**config.mk**
```make
export PLATFORM = ihp-sg13g2
export DESIGN_NAME = req_arbiter3
export DESIGN_NICKNAME = d
export VERILOG_FILES = /design/src/rtl/req_arbiter3.sv
export SDC_FILE = /design/constraint.sdc
export NUM_CORES = 1
export LEC_CHECK = 0
export ABC_CLOCK_PERIOD_IN_PS = 950
export BUFFER_PORTS_ARGS = -buffer_cell sg13g2_buf_2
export CAP_MARGIN = 30
export CORE_AREA = 18 18 81 84
export DETAILED_ROUTE_END_ITERATION = 6
export DIE_AREA = 0 0 99 102
export GPL_TIMING_DRIVEN = 0
export PLACE_DENSITY = 0.73
export SYNTH_ARGS = -nofsm -noshare
export SYNTH_HDL_FRONTEND = slang
export SYNTH_SLANG_ARGS = --single-unit
```
**constraint.sdc**
```tcl
create_clock -name clk -period 0.95 [get_ports clk]
set_input_delay 0.19 -clock clk [delete_from_list [all_inputs] [get_ports clk]]
set_output_delay 0.19 -clock clk [all_outputs]
set_load 0.005 [all_outputs]
```
**src/rtl/req_arbiter3.sv**
```systemverilog
// Three-requester arbiter: registered one-hot grant, bounded tenure, one idle cycle per handoff.
// Define ROUND_ROBIN_EN for rotating priority; fixed priority (req[0] highest) otherwise.
module req_arbiter3 #(
  parameter int unsigned MAX_HOLD = 8
) (
  input  logic       clk,
  input  logic       rst_n,
  input  logic [2:0] req,
  output logic [2:0] gnt,
  output logic       gnt_valid,
  output logic [1:0] gnt_id,
  output logic [7:0] hold_cnt,
  output logic       timeout
);

  typedef enum logic [1:0] {
    IDLE,
    GRANT,
    GAP
  } state_t;

  state_t     state;
  logic [2:0] mask;
  logic [2:0] cand;
  logic [1:0] win;

  // A timed-out holder is masked once, but never starves an otherwise idle bus.
  always_comb begin
    cand = req & ~mask;
    if (cand == 3'b000) cand = req;
  end

`ifdef ROUND_ROBIN_EN
  logic [1:0] last_id;
  logic [1:0] start;
  logic [2:0] rot;
  logic [1:0] k;
  logic [2:0] sum;

  always_comb begin
    start = 2'd0;
    rot   = cand;
    unique case (last_id)
      2'd0: begin
        start = 2'd1;
        rot   = {cand[0], cand[2], cand[1]};
      end
      2'd1: begin
        start = 2'd2;
        rot   = {cand[1], cand[0], cand[2]};
      end
      default: begin
        start = 2'd0;
        rot   = cand;
      end
    endcase
    k = 2'd0;
    priority case (1'b1)
      rot[0]:  k = 2'd0;
      rot[1]:  k = 2'd1;
      rot[2]:  k = 2'd2;
      default: k = 2'd0;
    endcase
    sum = {1'b0, start} + {1'b0, k};
    win = (sum >= 3'd3) ? 2'(sum - 3'd3) : sum[1:0];
  end
`else
  always_comb begin
    win = 2'd0;
    priority case (1'b1)
      cand[0]: win = 2'd0;
      cand[1]: win = 2'd1;
      cand[2]: win = 2'd2;
      default: win = 2'd0;
    endcase
  end
`endif

  assign gnt_valid = |gnt;

  always_ff @(posedge clk or negedge rst_n) begin
    if (!rst_n) begin
      state    <= IDLE;
      gnt      <= 3'b000;
      gnt_id   <= 2'd0;
      hold_cnt <= 8'd0;
      timeout  <= 1'b0;
      mask     <= 3'b000;
`ifdef ROUND_ROBIN_EN
      last_id  <= 2'd2;
`endif
    end else begin
      unique case (state)
        IDLE, GAP: begin
          timeout <= 1'b0;
          if (req == 3'b000) begin
            state    <= IDLE;
            gnt      <= 3'b000;
            gnt_id   <= 2'd0;
            hold_cnt <= 8'd0;
            mask     <= 3'b000;
          end else begin
            state    <= GRANT;
            gnt      <= 3'b001 << win;
            gnt_id   <= win;
            hold_cnt <= 8'd1;
            mask     <= 3'b000;
`ifdef ROUND_ROBIN_EN
            last_id  <= win;
`endif
          end
        end
        GRANT: begin
          if (!req[gnt_id]) begin
            state    <= GAP;
            gnt      <= 3'b000;
            gnt_id   <= 2'd0;
            hold_cnt <= 8'd0;
            timeout  <= 1'b0;
          end else if (hold_cnt == 8'(MAX_HOLD)) begin
            state    <= GAP;
            gnt      <= 3'b000;
            gnt_id   <= 2'd0;
            hold_cnt <= 8'd0;
            timeout  <= 1'b1;
            mask     <= 3'b001 << gnt_id;
          end else begin
            hold_cnt <= hold_cnt + 8'd1;
          end
        end
        default: state <= IDLE;
      endcase
    end
  end

endmodule

```
==> summary.txt, run 1 <==
Routing
  – Routed Antenna Nets: 0
  – Avg Vias per Cell: 6.17
  – DRC viols: 0
  – Drt pass-1 iters: 4
  – DRT iter0 DRCs: 62
  – Detailed-route wire length per cell: 23.2 um
  – WL final: 4.35 mm
  – Vias after detailed routing: 1154

Synthesis
  – Main combinational cell family by area after synthesis: simple AND/OR/NAND/NOR gates
  – Synthesized instance count: 127
  – Compound-Gate Fraction of Synth Area: 9.75%
  – Simple-gate area share of the yosys netlist: 37.9%
  – Syn_area_per_cell: 14.8 sq um
  – Most common flop cell mapped by yosys: dfrbpq_1
  – Yosys warns: 1
  – Count leader, synth: dfrbpq_1
  – Post-synthesis sequential area ratio: 44.3%
  – Syn Nets: 132
  – Post-synth top area cell: dfrbpq_1
  – Xor and xnor area share after synthesis: 0%
  – Unique cell type count in the Yosys netlist: 25
  – Ranking of synthesized cells by area: dfrbpq_1 (44%), nand4_1 (7.5%), nand3_1 (5.3%), nand2_1 (4.2%), nor2_1 (4.2%)
  – Mux cell area share after synthesis: 1.93%
  – Top post-synthesis cells by count: dfrbpq_1 (17), nand4_1 (13), nand2_1 (11), nand3_1 (11), nor2_1 (11)
  – Netlist Area Pre-Place: 0.00188 sq mm
  – Top-area cell type share of the netlist area: 44.3%
  – Synth Register Bits: 17

Power
  – Worst IR Drop VDD: 8.09 mV
  – PD cells: 1110 mW/mm^2
  – Switching pwr: 839 uW
  – Power Total: 2.92 mW
  – Internal power: 2.08 mW
  – LEAKAGE: 102 nW
  – Sw Share: 28.7%
  – Clk pwr share: 9.6%
  – Logic pwr share: 47.9%
  – Seq pwr share: 42.5%

Timing
  – Max Slew Vio Count: 0
  – Final period utilization: 112%
  – Final WS setup: -0.111 ns
  – Fmax: 942 MHz
  – Post-route minimum period: 1.06 ns
  – Worst slew pin tran: 0.250 ns
  – Unrepaired setup endpoints after global routing: yes
  – # setup viols final: 16
  – Worst hold slack: 0.172 ns
  – Max-fanout violation count: 0
  – Hold Fails Final Rpt: 0
  – Clk_skew: 0.0103 ns
  – Normalized max-slew margin: 90.0%

CTS
  – Hold buffer count at CTS: 0
  – TritonCTS Buffers: 5
  – H-tree depth: 2
  – Skew-Pair Late Insertion Delay: 0.19 ns
  – CTS Buffer Depth: 2
  – CTS tree: built
  – CTS Sinks: 17
  – Root Buffer: buf_2
  – Worst-path clk slew: 0.06 ns

Place
  – Post-DP HPWL: 2.90 mm
  – Buffers on Ports: 19
  – Placer Congestion: 0.471

Critical path
  – CP Capture Type: flop
  – R2R Setup Slk: -0.11 ns
  – Setup CP Type: flop to flop
  – Crit-path max FO: 5
  – Worst setup SP type: flop
  – Critical Path RT: 1.02 ns
  – Crit path DAT: 1.14 ns

Status
  – Violations in the final reports: setup timing
  – Status: finished with violations

Cells and area
  – Net count, final: 191
  – Area Overhead vs Synth: 39.9%
  – Register area: 849 sq um
  – Diodes inserted: 0
  – Area occupied by multi-input gates: 943 sq um
  – Layout cell share with drive strength beyond 1: 29.9%
  – # fillers: 224

Global route
  – Initial antenna violation count: 0
  – First-pass GRT wire length: 7.18 mm
  – GR Util All Layers: 6.57%
  – Largest net degree at the start of global routing: 9
  – Vias in the first global route: 1110
  – Gr ovfl total: 0

Floorplanning
  – Tapcell Cnt: 0
  – Die Wd: 99 um
  – Initial Utilization: 46.9%
  – Die footprint: 0.0101 sq mm
  – Core Area: 0.00401 sq mm
  – Top-level I/O count: 20
  – Die H: 102 um
  – Cell row count: 17

Run
  – MaxCap Viol Count: 0

Worst hold path
  – Hold WC Path Type: input port to async pin
[cell usage in the layout, fill, tap and decap left out, types with 2 or more instances in the layout]
cell type and instances:
dfrbpq_2 9, nand3_1 11, buf_8 8, buf_16 3, a22oi_1 2, mux2_1 2
buf_1 25, nand4_1 13, nand2b_1 5, buf_2 31, a221oi_1 2, nor2b_1 8
nand2_1 11, a21o_1 4, and3_1 3, inv_1 9, a21oi_1 2, or4_1 2
o21ai_1 6, and2_1 4, dfrbpq_1 8, nor2_1 10, nor3_1 2
[registers in the layout, summed over array words and instances, names as in the netlist]
name	cells
hold_cnt	8
mask	3
state	2
timeout	1
gnt	3
[per-stage QoR]
step | worst slack (ns) | util (%) | cell area (sq um) | instances | TNS, ns
final | -0.111 | 65.6 | 2630 | 187 | -1.19
after detailed placement | -0.445 | 53.1 | 2130 | 156 | -5.58
after CTS | -0.0663 | 63.3 | 2540 | 183 | -0.598
after global placement | -0.129 | 51.3 | 2060 | 146 | -1.49
after floorplan | -0.00972 | - | 1880 | 127 | -0.0290
after global routing | -0.193 | 65.6 | 2630 | 187 | -2.30
[metal layers]
metal | track usage (%) | vias up | wire length (um) | share of wire (%)
Metal4 | 0 | 0 | 138 | 3.2
Metal3 | 9.66 | 32 | 1820 | 42
Metal2 | 17.4 | 539 | 2390 | 55
Metal1 | - | 583 | - | -
Metal5 | 0 | - | 0 | 0
[area by class of cell]
cell class              instances  share of cell area [%]
clock buffers                   5                    1.73
plain buffers                   8                    4.49
clock inverters                 3                   0.621
inverters                       6                    1.24
flip-flops and latches         17                    32.3
repair buffers                 54                    23.7
multi-input cells              94                    35.9
[logic make-up (layout without fill, tap and decap cells)]
kind of cell,Yosys count,in the layout
simple gates,75,75
flops,17,17
compound gates,17,17
mux,2,2
buf+inv,16,76
[final timing paths]
kind                              start           to  cells past startpoint
min in group clk                timeout      timeout                      2
worst min register to register  timeout      timeout                      2
max in group asynchronous         rst_n       gnt[0]                      3
worst min-delay path              rst_n     state[0]                      1
worst max register to register   gnt[2]  hold_cnt[1]                      8
worst max-delay path             gnt[2]  hold_cnt[1]                      8
[power by group through the flow]
stage	clock network, mW	logic [mW]	registers [mW]
after floorplan	0	0.431	1.26
after global placement	0	0.645	1.28
after detailed placement	0	0.779	1.24
after CTS	0.289	1.28	1.24
after global routing	0.331	1.50	1.25
final	0.280	1.40	1.24
[worst max-delay path, stage by stage, from the launching register on]
cell	delay (ns)
dfrbpq_2	0.21
mux2_1	0.16
mux2_1	0.14
buf_2	0.10
buf_8	0.08
buf_8	0.07
buf_16	0.07
nand4_1	0.04
nand3_1	0.08
[what timing repair did]
action                                  in CTS  in global routing
setup buffers                               21                  6
endpoints found under the setup margin      17                 18
resized for setup                           32                  6
pin swaps                                   19                  9
gates cloned                                 0                  0
Note: power is estimated with default switching activity, not from simulation.
==> inputs of run 2 (changes only) <==
--- a/config.mk
+++ b/config.mk
@@ -7,12 +7,11 @@
 export LEC_CHECK = 0
 export ABC_CLOCK_PERIOD_IN_PS = 950
 export BUFFER_PORTS_ARGS = -buffer_cell sg13g2_buf_2
-export CAP_MARGIN = 30
 export CORE_AREA = 18 18 81 84
 export DETAILED_ROUTE_END_ITERATION = 6
 export DIE_AREA = 0 0 99 102
 export GPL_TIMING_DRIVEN = 0
-export PLACE_DENSITY = 0.73
+export PLACE_DENSITY = 0.74
 export SYNTH_ARGS = -nofsm -noshare
 export SYNTH_HDL_FRONTEND = slang
 export SYNTH_SLANG_ARGS = --single-unit
==> run 2 against run 1 <==
Compared with the run above: the run still ends with setup timing unresolved; combinational power shrank 6%; power shrank 2.5%; via count shrank 3.6%; highest routed layer is now Metal5.
==> summary.txt, run 2 (same netlist as run 1, synthesis figures left out) <==
Critical path
  – Setup CP Type: flop to flop
  – Crit path DAT: 1.13 ns (about the same)
  – Crit-path max FO: 5 (unchanged)
  – Critical Path RT: 1.02 ns (about the same)
  – R2r startpoint: hold_cnt[5]
  – R2R Path End: mask[2]
  – R2R Setup Slk: -0.11 ns (about the same)
  – CP Capture Type: flop
  – Worst setup SP type: flop
  – Worst reg2reg path depth: 5 (-3)

Routing
  – DRT iter0 DRCs: 117 (+89%)
  – Vias after detailed routing: 1113 (-3.6%)
  – Avg Vias per Cell: 6.12 (-0.90%)
  – WL final: 4.20 mm (-3.3%)
  – Drt pass-1 iters: 4 (unchanged)
  – Detailed-route wire length per cell: 23.1 um (-0.68%)
  – DRC viols: 0 (unchanged)
  – Routed Antenna Nets: 0 (unchanged)

Run
  – MaxCap Viol Count: 0 (unchanged)

Cells and area
  – Diodes inserted: 0 (unchanged)
  – Commonest non-fill, non-tap cell in the layout: buf_2
  – Layout cell share with drive strength beyond 1: 33.5% (+3.6 points)
  – Leading registers by flop count: hold_cnt x8, gnt x3, mask x3
  – Post-Layout Cell Count: 182 (-2.7%)
  – Most frequent cells in the layout: buf_2 (34), buf_1 (17), nand4_1 (13)
  – Area Overhead vs Synth: 36.5%
  – Net count, final: 186 (-2.6%)
  – Most flops, register: hold_cnt
  – Utilization after layout: 64.0% (-1.6 points)
  – Max reg flops: 8 (unchanged)

Global route
  – GR Util All Layers: 6.12% (-0.45 points)
  – Largest net degree at the start of global routing: 9 (unchanged)
  – First-pass GRT wire length: 6.55 mm (-8.7%)
  – Initial antenna violation count: 0 (unchanged)
  – Vias in the first global route: 1047 (-5.7%)
  – Gr ovfl total: 0 (unchanged)

CTS
  – CTS tree: built
  – CTS Sinks: 17 (unchanged)
  – TritonCTS Buffers: 5 (unchanged)
  – Hold buffer count at CTS: 0 (unchanged)
  – CTS Buffer Depth: 2 (unchanged)
  – Skew-Pair Late Insertion Delay: 0.20 ns (about the same)
  – Worst-path clk slew: 0.06 ns (about the same)
  – H-tree depth: 2 (unchanged)
  – Root Buffer: buf_2

Power
  – Logic pwr share: 46.3% (-1.6 points)
  – Clk pwr share: 9.8% (+0.2 points)
  – LEAKAGE: 108 nW (+6.3%)
  – PD cells: 1110 mW/mm^2 (about the same)
  – Internal power: 2.04 mW (-1.8%)
  – Switching pwr: 805 uW (-4.0%)
  – Power Total: 2.85 mW (-2.5%)
  – Worst IR Drop VDD: 19.3 mV (+140%)
  – Sw Share: 28.3% (-0.46 points)
  – Seq pwr share: 43.9% (+1.4 points)

Timing
  – Final WS setup: -0.105 ns (+0.00571 ns)
  – Max Slew Vio Count: 0 (unchanged)
  – Max-fanout violation count: 0 (unchanged)
  – Worst hold slack: 0.174 ns (+0.00202 ns)
  – Unrepaired setup endpoints after global routing: yes
  – Clk_skew: 0.0118 ns (+0.00153 ns)
  – # setup viols final: 15 (-1)
  – Hold Fails Final Rpt: 0 (unchanged)
  – Post-route minimum period: 1.06 ns (-0.00571 ns)
  – Normalized max-slew margin: 90.2% (+0.15 points)
  – Worst slew pin tran: 0.246 ns (-0.00379 ns)
  – Final period utilization: 111% (-0.60 points)
  – Fmax: 947 MHz (+0.54%)

Place
  – Placer Congestion: 0.455 (-3.4%)
  – Pre-CTS setup slack: -0.471 ns (-0.0255 ns)
  – Placed cells: 156 (unchanged)
  – Post-DP HPWL: 2.89 mm (-0.59%)
  – Buffers on Ports: 19 (unchanged)

Floorplanning
  – Initial Utilization: 46.9% (unchanged)
  – Tapcell Cnt: 0 (unchanged)
  – Core Area: 0.00401 sq mm (unchanged)
  – Die Wd: 99 um (unchanged)
  – Cell row count: 17 (unchanged)
  – Die footprint: 0.0101 sq mm (unchanged)
  – Die H: 102 um (unchanged)
  – Top-level I/O count: 20 (unchanged)

Status
  – Status: finished with violations
  – Violations in the final reports: setup timing

Worst hold path
  – Hold WC Path Type: input port to async pin
-- run 2: critical path, cell delays in order (launching register included) --
cell and delay, ns:
dfrbpq_2 0.20, or4_1 0.24, nor4_2 0.15, buf_2 0.13, and3_1 0.15, o21ai_1 0.07
-- run 2: per-stage QoR --
stage	cell area, sq um	TNS (ns)
3_5_place_dp	2130	-5.72
5_1_grt	2570	-1.93
4_1_cts	2450	-0.813
6_report	2570	-0.844
3_3_place_gp	2060	-1.54
2_1_floorplan	1880	-0.0290
-- run 2: worst max-delay path by stage --
stage,from,end,slack (ns),cells after the start
6_report,hold_cnt[5],mask[2],-0.11,5
5_1_grt,hold_cnt[5],mask[2],-0.17,5
4_1_cts,gnt[2],state[1],-0.07,7
3_5_place_dp,state[0],mask[1],-0.47,9
3_3_place_gp,gnt[2],gnt[0],-0.12,5
2_1_floorplan,hold_cnt[5],mask[1],-0.01,4
-- run 2: metal layers --
metal	global-route usage, %	vias up	routed length (um)
Metal5	0	-	2
Metal4	0.188	2	196
Metal3	8.88	43	1700
Metal2	16.2	500	2300
Metal1	-	568	-
-- run 2: cell type report --
| class | instances | area, sq um |
|---|---|---|
| Clock inverter | 3 | 16.3 |
| Sequential cell | 17 | 851 |
| Multi-Input combinational cell | 94 | 949 |
| Timing Repair Buffer | 49 | 568 |
| Inverter | 6 | 32.7 |
| Fill cell | 213 | 1440 |
| Buffer | 8 | 103 |
| Clock buffer | 5 | 45.4 |
-- run 2: what timing repair did --
item                       4_1_cts  5_1_grt
pin swaps                       14       22
setup endpoints to repair       17       18
setup buffers                   13        9
gates resized for setup         30       16
-- run 2: power groups by stage --
| stage | logic, mW | clock network [mW] | registers [mW] |
|---|---|---|---|
| 6_report | 1.32 | 0.280 | 1.25 |
| 5_1_grt | 1.42 | 0.324 | 1.26 |
| 4_1_cts | 1.17 | 0.290 | 1.24 |
| 3_5_place_dp | 0.767 | 0 | 1.24 |
| 3_3_place_gp | 0.642 | 0 | 1.28 |
| 2_1_floorplan | 0.431 | 0 | 1.26 |
==> inputs of run 3 (changes only) <==
--- a/config.mk
+++ b/config.mk
@@ -5,13 +5,14 @@
 export SDC_FILE = /design/constraint.sdc
 export NUM_CORES = 1
 export LEC_CHECK = 0
-export ABC_CLOCK_PERIOD_IN_PS = 950
+export ABC_CLOCK_PERIOD_IN_PS = 1100
 export BUFFER_PORTS_ARGS = -buffer_cell sg13g2_buf_2
+export CAP_MARGIN = 20
 export CORE_AREA = 18 18 81 84
 export DETAILED_ROUTE_END_ITERATION = 6
 export DIE_AREA = 0 0 99 102
 export GPL_TIMING_DRIVEN = 0
-export PLACE_DENSITY = 0.74
+export PLACE_DENSITY = 0.71
 export SYNTH_ARGS = -nofsm -noshare
 export SYNTH_HDL_FRONTEND = slang
 export SYNTH_SLANG_ARGS = --single-unit
==> constraint.sdc (replaced) <==
create_clock -name clk -period 1.1 [get_ports clk]
set_input_delay 0.22 -clock clk [delete_from_list [all_inputs] [get_ports clk]]
set_output_delay 0.22 -clock clk [all_outputs]
set_load 0.005 [all_outputs]
==> run 3 against run 2 <==
Compared with the run above: sequential power down 16%; critical path type unchanged; routed wire length fell by 1.3%; global-route usage decreased by 0.20 points; the run now ends clean; sequential share of layout area up 1.5 points; largest power group is now sequential cells; power fell by 20%; cell area shrank 5.6%; first-iteration DRC count shrank 12%; combinational power shrank 27%; die area unchanged.
==> summary.txt, run 3 (same netlist as run 1, synthesis figures left out) <==
Status
  – Status: complete, no violations

CTS
  – Skew-Pair Late Insertion Delay: 0.19 ns (about the same)
  – CTS Buffer Depth: 2 (unchanged)
  – TritonCTS Buffers: 5 (unchanged)
  – CTS Sinks: 17 (unchanged)
  – Worst-path clk slew: 0.05 ns (about the same)
  – CTS tree: built
  – Root Buffer: buf_2
  – H-tree depth: 2 (unchanged)

Timing
  – Worst slew pin tran: 0.233 ns (-0.0132 ns)
  – Fmax: 941 MHz (-0.65%)
  – Final period utilization: 96.6% (-15 points)
  – Max Slew Vio Count: 0 (unchanged)
  – Max-fanout violation count: 0 (unchanged)
  – Hold Fails Final Rpt: 0 (unchanged)
  – Unrepaired setup endpoints after global routing: yes
  – Clk_skew: 0.00937 ns (-0.00242 ns)
  – Worst hold slack: 0.212 ns (+0.0386 ns)
  – Post-route minimum period: 1.06 ns (+0.00688 ns)
  – Fin Setup TNS: 0 ns (+0.844 ns)
  – # setup viols final: 0 (-15)
  – Normalized max-slew margin: 90.7% (+0.53 points)

Routing
  – DRT iter0 DRCs: 103 (-12%)
  – Detailed-route wire length per cell: 23.6 um (+2.1%)
  – Vias after detailed routing: 1098 (-1.3%)
  – WL final: 4.15 mm (-1.3%)
  – DRC viols: 0 (unchanged)
  – Routed Antenna Nets: 0 (unchanged)
  – Drt pass-1 iters: 4 (unchanged)
  – Avg Vias per Cell: 6.24 (+2.0%)

Power
  – PD cells: 937 mW/mm^2 (-16%)
  – LEAKAGE: 109 nW (+1.0%)
  – Power Total: 2.27 mW (-20%)
  – Worst IR Drop VDD: 6.59 mV (-66%)

Place
  – Post-DP Area: 0.00212 sq mm (-0.17%)
  – Buffers on Ports: 19 (unchanged)
  – Placed cells: 156 (unchanged)
  – Post-DP HPWL: 2.88 mm (-0.11%)
  – Placer Congestion: 0.470 (+3.4%)

Floorplanning
  – Die Wd: 99 um (unchanged)
  – Initial Utilization: 46.9% (unchanged)
  – Core Area: 0.00401 sq mm (unchanged)
  – Tapcell Cnt: 0 (unchanged)
  – Top-level I/O count: 20 (unchanged)
  – Die footprint: 0.0101 sq mm (unchanged)
  – Cell row count: 17 (unchanged)
  – Die H: 102 um (unchanged)

Critical path
  – Worst-path cell chain: or4_1 > buf_1 > or4_1 > nand3_1 > buf_4 > a21oi_1
  – Worst setup SP type: flop
  – Critical Path RT: 1.17 ns (+0.15 ns)
  – Crit path DAT: 1.13 ns (about the same)
  – CP Buf/Inv Count: 2 (+1)
  – Cell family with most CP delay: simple AND/OR/NAND/NOR gates
  – Crit path largest cell delay: 0.25 ns (about the same)
  – Crit-path most repeated cell: or4_1
  – Crit-path max FO: 5 (unchanged)
  – Setup CP Type: flop to flop
  – CP Capture Type: flop
  – Worst path slowest cell: or4_1

Global route
  – First-pass GRT wire length: 6.43 mm (-1.9%)
  – Vias in the first global route: 1030 (-1.6%)
  – Largest net degree at the start of global routing: 9 (unchanged)
  – Gr ovfl total: 0 (unchanged)
  – GR Util All Layers: 5.92% (-0.20 points)
  – Initial antenna violation count: 0 (unchanged)

Cells and area
  – Most frequent cells in the layout: buf_2 (30), buf_1 (18), nand4_1 (13), dfrbpq_1 (13)
  – Post-Layout Cell Count: 176 (-3.3%)
  – Final Cell Area: 0.00242 sq mm (-5.6%)
  – Area Overhead vs Synth: 28.9%
  – Net count, final: 180 (-3.2%)
  – Diodes inserted: 0 (unchanged)
  – Leading registers by flop count: hold_cnt x8, gnt x3, mask x3
  – Max reg flops: 8 (unchanged)
  – Layout cell share with drive strength beyond 1: 26.7% (-6.8 points)
  – Most flops, register: hold_cnt
  – Commonest non-fill, non-tap cell in the layout: buf_2

Run
  – MaxCap Viol Count: 0 (unchanged)

Worst hold path
  – Hold WC Path Type: input port to async pin
## run 3: cell count changes in the layout (fill, tap and decap cells not counted), moves of 2 or more
cell,previous run,this run
a21oi_1,1,3
a21oi_2,2,0
buf_2,34,30
buf_8,7,5
dfrbpq_1,7,13
dfrbpq_2,10,4
## run 3: timing repair
| action | CTS | global route |
|---|---|---|
| cloned | 0 | 0 |
| setup buffers | 3 | 11 |
| hold buffers | 0 | 0 |
| pin swaps | 4 | 4 |
| gates resized for setup | 18 | 9 |
| endpoints found under the setup margin | 17 | 11 |
## run 3: worst reg2reg max path: stages (launching register included)
cell,delay (ns)
dfrbpq_2,0.21
or4_1,0.25
buf_1,0.09
or4_1,0.17
nand3_1,0.05
buf_4,0.10
a21oi_1,0.07
## run 3: worst paths after layout
path                             to  cells past startpoint         from  slack [ns]
setup reg to reg             gnt[1]                      6  hold_cnt[6]        0.04
setup / recovery             gnt[1]                      6  hold_cnt[6]        0.04
min in group clk            timeout                      2      timeout        0.29
max in group asynchronous    gnt[0]                      3        rst_n        0.33
hold / removal             state[0]                      1        rst_n        0.21
hold reg to reg             timeout                      2      timeout        0.29
## run 3: report_power, final
group	switching (mW)	internal [mW]
sequential	0.0595	0.993
combinational	0.447	0.523
clock	0.148	0.0986
total	0.655	1.61
## run 3: area by class of cell
class | instances | area [sq um]
sequential | 17 | 840
inverter | 6 | 32.7
timing repair buffer | 43 | 470
buffer | 8 | 79.8
multi-input combinational | 94 | 938
fill | 239 | 1590
clock buffer | 5 | 45.4
clock inverter | 3 | 16.3
## run 3: metrics by stage
| stage | utilization, % | worst slack [ns] |
|---|---|---|
| floorplan | - | 0.130 |
| global placement | 51.2 | 0.0222 |
| detailed placement | 53.0 | -0.325 |
| CTS | 57.3 | 0.00245 |
| global route | 60.4 | -0.0275 |
| finish | 60.4 | 0.0376 |
## run 3: layer usage
| metal | vias up | GRT usage (%) | routed length [um] |
|---|---|---|---|
| Metal3 | 38 | 9.03 | 1780 |
| Metal1 | 559 | - | - |
| Metal5 | - | 0 | 0 |
| Metal4 | 0 | 0.141 | 228 |
| Metal2 | 501 | 15.1 | 2140 |
